## src/rtl/hazard_stall_controller.sv

```systemverilog
// Hazard and stall sequencing for the 5-stage ARM pipeline (IF, ID, EX, MEM, WB).
// Forwarding selects and pipeline enables are combinational from the current
// state and stage inputs; the state, flush counter, memory-wait timer, sticky
// fault flag and stall counter are registered.
module hazard_stall_controller #(
  parameter int FLUSH_CYCLES = 1,
  parameter int MEM_TIMEOUT  = 64,
  parameter int CNT_W        = 16
) (
  input  logic             clk,
  input  logic             reset_n,
  input  logic [3:0]       id_rn,
  input  logic [3:0]       id_rm,
  input  logic             id_use_rn,
  input  logic             id_use_rm,
  input  logic [3:0]       ex_rd,
  input  logic             ex_reg_write,
  input  logic             ex_mem_read,
  input  logic [3:0]       mem_rd,
  input  logic             mem_reg_write,
  input  logic [3:0]       wb_rd,
  input  logic             wb_reg_write,
  input  logic             branch_taken,
  input  logic             mem_req,
  input  logic             mem_ready,
  output logic [1:0]       fwd_a_sel,
  output logic [1:0]       fwd_b_sel,
  output logic             cu_nop_select,
  output logic             pc_enable,
  output logic             if_id_enable,
  output logic             if_id_flush,
  output logic             ex_mem_hold,
  output logic             mem_fault,
  output logic [CNT_W-1:0] stall_count
);

  typedef enum logic [1:0] {
    RUN      = 2'd0,
    MEM_WAIT = 2'd1,
    FLUSH    = 2'd2,
    FAULT    = 2'd3
  } state_t;

  // A branch seen in RUN or FLUSH is itself the first flush cycle, so the
  // counter is loaded with the remaining count. A branch accepted on the
  // memory-ready cycle has not flushed yet, so it loads the full count.
  localparam logic [2:0] FLUSH_FULL   = 3'(FLUSH_CYCLES);
  localparam logic [2:0] FLUSH_REMAIN = 3'(FLUSH_CYCLES - 1);
  localparam logic [7:0] TIMEOUT      = 8'(MEM_TIMEOUT);

  state_t     state;
  logic [2:0] flush_cnt;
  logic [7:0] mem_timer;

  logic       ex_hit_a, ex_hit_b;
  logic       load_use;
  logic [1:0] raw_fwd_a, raw_fwd_b;

  // A stage matches a source operand only when the operand is really read,
  // the stage really writes, the indices agree and the index is not the PC.
  function automatic logic stage_hit(input logic use_r, input logic [3:0] src,
                                     input logic [3:0] rd, input logic rw);
    return use_r && rw && (src == rd) && (src != 4'd15);
  endfunction

  // Youngest producer wins; a load in EX cannot forward yet, so it falls
  // through to the older stages while the bubble logic takes care of it.
  function automatic logic [1:0] pick_fwd(input logic ex_hit, input logic ex_load,
                                          input logic mem_hit, input logic wb_hit);
    if (ex_hit && !ex_load) return 2'b01;
    if (mem_hit)            return 2'b10;
    if (wb_hit)             return 2'b11;
    return 2'b00;
  endfunction

  assign ex_hit_a  = stage_hit(id_use_rn, id_rn, ex_rd, ex_reg_write);
  assign ex_hit_b  = stage_hit(id_use_rm, id_rm, ex_rd, ex_reg_write);
  assign load_use  = ex_mem_read && (ex_hit_a || ex_hit_b);
  assign raw_fwd_a = pick_fwd(ex_hit_a, ex_mem_read,
                              stage_hit(id_use_rn, id_rn, mem_rd, mem_reg_write),
                              stage_hit(id_use_rn, id_rn, wb_rd, wb_reg_write));
  assign raw_fwd_b = pick_fwd(ex_hit_b, ex_mem_read,
                              stage_hit(id_use_rm, id_rm, mem_rd, mem_reg_write),
                              stage_hit(id_use_rm, id_rm, wb_rd, wb_reg_write));

  // Pipeline control: forced safe values in reset, otherwise decided by state
  // with branch > memory wait > load-use priority while running.
  always_comb begin
    fwd_a_sel     = raw_fwd_a;
    fwd_b_sel     = raw_fwd_b;
    cu_nop_select = 1'b0;
    pc_enable     = 1'b1;
    if_id_enable  = 1'b1;
    if_id_flush   = 1'b0;
    ex_mem_hold   = 1'b0;
    if (!reset_n) begin
      fwd_a_sel     = 2'b00;
      fwd_b_sel     = 2'b00;
      cu_nop_select = 1'b1;
      pc_enable     = 1'b0;
      if_id_enable  = 1'b0;
    end else begin
      case (state)
        RUN: begin
          if (branch_taken) begin
            if_id_flush   = 1'b1;
            cu_nop_select = 1'b1;
          end else if (mem_req && !mem_ready) begin
            cu_nop_select = 1'b0;
          end else if (load_use) begin
            pc_enable     = 1'b0;
            if_id_enable  = 1'b0;
            cu_nop_select = 1'b1;
          end
        end
        MEM_WAIT: begin
          pc_enable    = 1'b0;
          if_id_enable = 1'b0;
          ex_mem_hold  = 1'b1;
        end
        FLUSH: begin
          if_id_flush   = 1'b1;
          cu_nop_select = 1'b1;
        end
        default: begin
          pc_enable     = 1'b0;
          if_id_enable  = 1'b0;
          ex_mem_hold   = 1'b1;
          cu_nop_select = 1'b1;
        end
      endcase
    end
  end

  // State sequencing, flush countdown, memory-wait timeout, sticky fault and
  // the saturating count of cycles in which the PC did not advance.
  always_ff @(posedge clk) begin
    if (!reset_n) begin
      state       <= RUN;
      flush_cnt   <= 3'd0;
      mem_timer   <= 8'd0;
      mem_fault   <= 1'b0;
      stall_count <= '0;
    end else begin
      if (!pc_enable && (stall_count != '1))
        stall_count <= stall_count + CNT_W'(1);
      case (state)
        RUN: begin
          if (branch_taken) begin
            state     <= (FLUSH_CYCLES == 1) ? RUN : FLUSH;
            flush_cnt <= FLUSH_REMAIN;
          end else if (mem_req && !mem_ready) begin
            state     <= MEM_WAIT;
            mem_timer <= 8'd1;
          end
        end
        MEM_WAIT: begin
          if (mem_ready) begin
            if (branch_taken) begin
              state     <= FLUSH;
              flush_cnt <= FLUSH_FULL;
            end else begin
              state <= RUN;
            end
          end else if (mem_timer >= TIMEOUT) begin
            state     <= FAULT;
            mem_fault <= 1'b1;
          end else begin
            mem_timer <= mem_timer + 8'd1;
          end
        end
        FLUSH: begin
          if (branch_taken) begin
            state     <= (FLUSH_CYCLES == 1) ? RUN : FLUSH;
            flush_cnt <= FLUSH_REMAIN;
          end else if (flush_cnt <= 3'd1) begin
            state <= RUN;
          end else begin
            flush_cnt <= flush_cnt - 3'd1;
          end
        end
        default: begin
          state     <= FAULT;
          mem_fault <= 1'b1;
        end
      endcase
    end
  end

endmodule

```

## config.mk

```make
export PLATFORM = asap7
export DESIGN_NAME = hazard_stall_controller
export DESIGN_NICKNAME = d
export VERILOG_FILES = /design/src/rtl/hazard_stall_controller.sv
export SDC_FILE = /design/constraint.sdc
export NUM_CORES = 1
export LEC_CHECK = 0
export BUFFER_PORTS_ARGS = -buffer_cell BUFx4_ASAP7_75t_R
export CAP_MARGIN = 20
export CORE_MARGIN = 0.75
export CORE_UTILIZATION = 59
export CORNER = TC
export DETAILED_ROUTE_END_ITERATION = 16
export PLACE_DENSITY = 0.88
export SETUP_SLACK_MARGIN = 2.0
export SYNTH_ARGS = -nofsm -noshare
export SYNTH_HDL_FRONTEND = slang
export SYNTH_SLANG_ARGS = --single-unit
```

## constraint.sdc

```tcl
# times in ps, capacitances in fF
create_clock -name clk -period 570 [get_ports clk]
set_input_delay 85.5 -clock clk [delete_from_list [all_inputs] [get_ports clk]]
set_output_delay 85.5 -clock clk [all_outputs]
set_load 1 [all_outputs]
```

==> results.ini, run 1 <==
[outcome]
status=finished, final reports clean

[route]
drc_errors=0
routedWlPerCell_um=1.52
drt-pass1-iter-count=4
drtAntennaViolNets=0
via_count=2302
viasPerCell=6.38
totalWireLength_um=548
drtIter0Drc=62

[clock_tree]
numCtsBuffers=5
htreeDepth=2
postCtsResizedCells=0
clk_pin_slew_worst_paths_ps=30
cts.sinks=30
clk_path_buf_depth=2
tritoncts=built
insertion_delay_ps=52
root_buffer=BUFx2
cts_setup_buffers=0
ctsHoldBuffers=0

[timing]
max_freq_mhz=2550
hold_viol=0
slew_violations=0
relSlewSlack_pct=66.4
period_minus_slack_ps=392
setup_tns_ps=0
grt_setup_unrepaired=no
period_share_pct=68.8
setup_viol=0
worst_pin_slew_ps=108
clock_skew_ps=4.77
setup_slack_ps=178

[floorplanning]
die_width_um=8.75
rows=26
start_util_pct=61.0
die-area_um2=76.5
chipHeight_um=8.75
core-area_um2=50.8
ios=57

[logic_synthesis]
synthTopCellsByCount=INVx1, DFFHQNx1, NAND2x1
synth_seq_cells=30
yosysWarnings=1
syn_avg_cell_area_um2=0.122
ys.flop_type=DFFHQNx1
yosys.area.top_type=DFFHQNx1
yosysSeqAreaShare_pct=28.2
syn_inst=254
synth_cell_types=34
synth-async-reset-ratio_pct=0
syn_nets=285
netlist_area_um2=31.0
yosysMostFrequentCell=INVx1
yosysTopAreaCellShare_pct=28.2
synthTopCellsByArea=DFFHQNx1, XOR2x2, XNOR2x2, NAND2x1, AO21x1

[placed_design]
io_buffers=56
dp.cells=353
hpwl_um=453
pre_cts_slack_ps=178
gp_congestion=0.555

[setup_path]
path_max_fanout=4
start_kind=input pin
crit_path_end_kind=output port
cp_data_arrival_time_ps=307
cp.required_ps=485
critPathKind=input pin to output port

[layout]
fin_cells=361
area_delta_synth_final_pct=23.0
num_antenna_cells=0
nets=339
fill_cells=273
drive_gt1_share_pct=41.1

[grt]
grt_max_degree=27
grt_overflow=0
first_global_vias=2312
grt_pass1_wl_um=954
grtUsageTotal_pct=9.50

[pwr]
cellPowerDensity_nw_per_um2=3830
p_leak_nw=35.4
irDropWorstVdd_mv=1.09
design_power_total_uw=146

[min_path]
min_path_type=flip-flop to flip-flop

[flow_run]
drv_cap=0

layer usage:
metal,part of all wire [%],GRT usage [%],wire length (um),vias up
M3,50,19.4,272,123
M6,0,0,0,0
M1,-,-,-,965
M2,37,19.3,203,1191
M5,3.5,3.38,19,0
M4,9.5,4.08,52,23
M7,0,0,0,-
cell usage in the layout (no fill, tap or decap), drive strengths merged, types with 13 or more instances in the layout:
| master | count |
|---|---|
| BUF | 63 |
| AND3 | 17 |
| OR3 | 13 |
| NAND2 | 19 |
| DFFHQN | 30 |
| XOR2 | 17 |
| NOR2 | 14 |
| INV | 37 |
| AO21 | 18 |
area by class of cell:
cell class / instances / area (um^2) / area share (%)
Clock buffer: 7 / 0.773 / 2.03
Clock inverter: 1 / 0.0729 / 0.191
Inverter: 36 / 1.60 / 4.21
Multi-Input combinational cell: 179 / 19.7 / 51.6
Sequential cell: 30 / 8.75 / 23.0
Tap cell: 52 / 1.52 / 3.98
Timing Repair Buffer: 56 / 5.72 / 15.0
kinds of logic (layout without fill, tap and decap cells):
logic type	Yosys count	in the layout	synth area share, %
AO/OA/AOI/OAI	48	48	17.8
XOR/XNOR	29	29	15.0
AND/OR/NAND/NOR	102	102	30.7
buffers and inverters	45	100	8.24
flip-flops	30	30	28.2
state kept, by name (all words and copies together) (netlist names):
register and count:
stall_count 16, mem_fault 1, state 2, mem_timer 8, flush_cnt 3
critical path: stages:
cell and delay [ps]:
BUFx4 26, XOR2x2 27, OR4x1 49, OR2x2 32, AO211x2 29, NAND2x1 16, INVx1 14, BUFx4 28
power breakdown:
part | internal [mW] | leakage, nW | switching (mW)
clock | 0.0243 | 1.03 | 0.0229
combinational | 0.0191 | 27.8 | 0.0142
sequential | 0.0636 | 6.59 | 0.00174
total | 0.107 | 35.4 | 0.0389
worst paths after layout:
path	start	endpoint	slack (ps)	cells after the start
min	stall_count[11]	stall_count[11]	55	1
max reg2reg	stall_count[0]	stall_count[10]	234	6
min reg2reg	stall_count[11]	stall_count[11]	55	1
max	id_rm[2]	if_id_enable	178	8
through the flow:
stage | hold WS (ps) | area [um^2] | utilization (%)
floorplan | 54.0 | 31.0 | -
global placement | 55.7 | 37.3 | 73.4
detailed placement | 56.1 | 37.3 | 73.4
CTS | 55.2 | 38.1 | 75.0
global route | 56.7 | 38.1 | 75.0
finish | 54.9 | 38.1 | 75.0
No activity file was read; power rests on OpenSTA's default activity.
==> run 2: changes to the inputs <==
Settings changed: CORE_UTILIZATION 59 to 50, PLACE_DENSITY 0.88 to 0.8.
Clock period 570 ps to 340 ps, I/O delays scaled along.
==> results.ini, run 2 (synthesis results as in run 1) <==
[outcome]
status=finished, final reports clean  ; unchanged

[setup_path]
r2r_end=stall_count[10]  ; unchanged
cp.required_ps=289  ; was 485 ps
rr_startpoint=stall_count[4]  ; was stall_count[0]
reg2reg_slack_ps=28  ; was 234 ps
slowest_stage=OR4x1  ; unchanged
start_kind=input pin  ; unchanged
timing.critical_path.mode_cell=BUFx4  ; unchanged
r2r_cells=6  ; unchanged
critical_path.cell_chain=BUFx4 -> AND4x1 -> OR4x1 -> OR2x2 -> AO211x2 -> NAND2x1 -> INVx1 -> BUFx4  ; was BUFx4 -> XOR2x2 -> OR4x1 -> OR2x2 -> AO211x2 -> NAND2x1 -> INVx1 -> BUFx4
max_stage_delay_ps=50  ; was 49 ps
crit_buf_inv=3  ; unchanged
crit_path_end_kind=output port  ; unchanged
cp_top_family=simple AND/OR/NAND/NOR gates  ; unchanged
path_max_fanout=4  ; unchanged
critPathKind=input pin to output port  ; unchanged
cp_data_arrival_time_ps=270  ; was 307 ps

[layout]
largest_registers=stall_count (16), mem_timer (8), flush_cnt (3)  ; unchanged
seq_area_um2=8.75  ; unchanged
largest_reg_flops=16  ; unchanged
multi_input_area_um2=19.9  ; was 19.7 um^2
area_delta_synth_final_pct=25.1  ; was 23.0%
final_cell_mix=BUFx4, INVx1, DFFHQNx1, NAND2x1, AO21x1  ; unchanged
drive_gt1_share_pct=42.2  ; was 41.1%
fin_area_um2=38.8  ; was 38.1 um^2
num_antenna_cells=0  ; unchanged
fill_cells=321  ; was 273
regMostFlops=stall_count  ; unchanged
final_common_cell=BUFx4  ; unchanged
nets=345  ; was 339
post-route-util_pct=65.5  ; was 75.0%

[pwr]
internal-power_uw=171  ; was 107 uW
p_sw_share_pct=27.2  ; was 26.6%
irDropWorstVdd_mv=1.79  ; was 1.09 mV
clockPowerShare_pct=28.7  ; was 32.4%
design_power_total_uw=235  ; was 146 uW
seqPwrFrac_pct=46.2  ; was 44.8%
power.switching_uw=64.1  ; was 38.9 uW
comb_power_share_pct=25.0  ; was 22.9%
p_leak_nw=36.1  ; was 35.4 nW
cellPowerDensity_nw_per_um2=6070  ; was 3830 nW/um^2

[route]
wl_m2_um=225  ; was 203 um
totalWireLength_um=584  ; was 548 um
drt-pass1-iter-count=3  ; was 4
drtIter0Drc=42  ; was 62
routedWlPerCell_um=1.57  ; was 1.52 um
via_count=2323  ; was 2302
routed-wl-m3_um=284  ; was 272 um
viasPerCell=6.26  ; was 6.38
drtAntennaViolNets=0  ; unchanged
wl_m4_um=53  ; was 52 um
drc_errors=0  ; unchanged

[clock_tree]
tritoncts=built  ; unchanged
clk_path_buf_depth=2  ; unchanged
numCtsBuffers=5  ; unchanged
clk_pin_slew_worst_paths_ps=29  ; was 30 ps
htreeDepth=2  ; unchanged
root_buffer=BUFx2  ; unchanged
insertion_delay_ps=52  ; about the same
ctsHoldBuffers=0  ; unchanged
cts_setup_buffers=0  ; unchanged
cts.sinks=30  ; unchanged

[timing]
period_minus_slack_ps=321
worst_pin_slew_ps=79.3  ; was 108 ps
slew_violations=0  ; unchanged
max_freq_mhz=3110
grt_setup_unrepaired=no  ; unchanged
hold_viol=0  ; unchanged
relSlewSlack_pct=75.2  ; was 66.4%
setup_viol=0  ; unchanged
setup_slack_ps=18.9  ; was 178 ps
setup_tns_ps=0  ; unchanged
period_share_pct=94.5
clock_skew_ps=4.66  ; was 4.77 ps

[floorplanning]
start_util_pct=52.3  ; was 61.0%
ios=57  ; unchanged
die_width_um=9.37  ; was 8.75 um
chipHeight_um=9.37  ; was 8.75 um
core-area_um2=59.2  ; was 50.8 um^2
die-area_um2=87.8  ; was 76.5 um^2
rows=28  ; was 26

[placed_design]
gp_congestion=0.551  ; was 0.555
io_buffers=56  ; unchanged
pre_cts_slack_ps=16.2  ; was 178 ps
post_dp_cell_area_um2=37.8  ; was 37.3 um^2
hpwl_um=470  ; was 453 um

[grt]
first_global_vias=2219  ; was 2312
grt_pass1_wl_um=943  ; was 954 um
grt_max_degree=25  ; was 27
grtUsageTotal_pct=8.35  ; was 9.50%
grt_overflow=0  ; unchanged

[min_path]
hold-path-endpoint=stall_count[12]  ; was stall_count[11]
min_path_type=input pin to flip-flop  ; was flip-flop to flip-flop
min_path_cells=2  ; was 1
min-delay-start=reset_n  ; was stall_count[11]

[flow_run]
drv_cap=0  ; unchanged

## run 2: cell types whose count changed in the layout (fill, tap and decap cells not counted)
| cell | before | now |
|---|---|---|
| BUFx3 | 0 | 5 |
| BUFx10 | 2 | 0 |
| OA31x2 | 1 | 2 |
| BUFx4f | 0 | 3 |
| INVx3 | 1 | 0 |
## run 2: worst max path at each step
stage / start / end / slack [ps] / cells after the start
CTS: stall_count[4] / stall_count[10] / 16 / 6
detailed placement: stall_count[4] / stall_count[10] / 16 / 6
global placement: id_rm[2] / if_id_enable / 20 / 8
global route: id_rm[3] / if_id_enable / 11 / 8
floorplan: state[1] / mem_timer[4] / 46 / 8
finish: id_rm[3] / if_id_enable / 19 / 8
## run 2: stage by stage
stage	hold WS, ps	std cells
3_3_place_gp	57.7	362
2_1_floorplan	54.0	254
4_1_cts	30.9	370
3_5_place_dp	56.8	362
6_report	32.4	371
5_1_grt	29.6	371
## run 2: power groups by stage
stage / clock (mW) / sequential [mW] / combinational [mW]
2_1_floorplan: 0 / 0.113 / 0.0402
3_3_place_gp: 0 / 0.113 / 0.0577
3_5_place_dp: 0 / 0.113 / 0.0581
4_1_cts: 0.0681 / 0.109 / 0.0582
5_1_grt: 0.0717 / 0.109 / 0.0616
6_report: 0.0677 / 0.109 / 0.0589
## run 2: final cells by class
cell class | instances | area share, %
clock buffer | 8 | 1.84
multi-input combinational | 180 | 51.4
timing repair buffer | 61 | 15.9
inverter | 36 | 4.14
tap | 56 | 4.21
sequential | 30 | 22.6
## run 2: what timing repair did
item                                    4_1_cts  5_1_grt
gates resized for setup                       0        0
endpoints found under the hold margin         0        0
endpoints found under the setup margin        0        1
## run 2: per-layer routing
metal / GRT usage (%) / share of wire, % / vias up
M5: 3.00 / 3.6 / 0
M3: 16.7 / 49 / 128
M1: - / - / 980
M6: 0 / 0 / 0
M4: 4.04 / 9.1 / 30
M2: 16.9 / 39 / 1185
M7: 0 / 0 / -
## run 2: worst register-to-register path, delay by kind of cell, from the launching register on
| kind | cells | stage delay [ps] |
|---|---|---|
| compound gates | 2 | 83 |
| flops | 1 | 68 |
| simple gates | 4 | 150 |
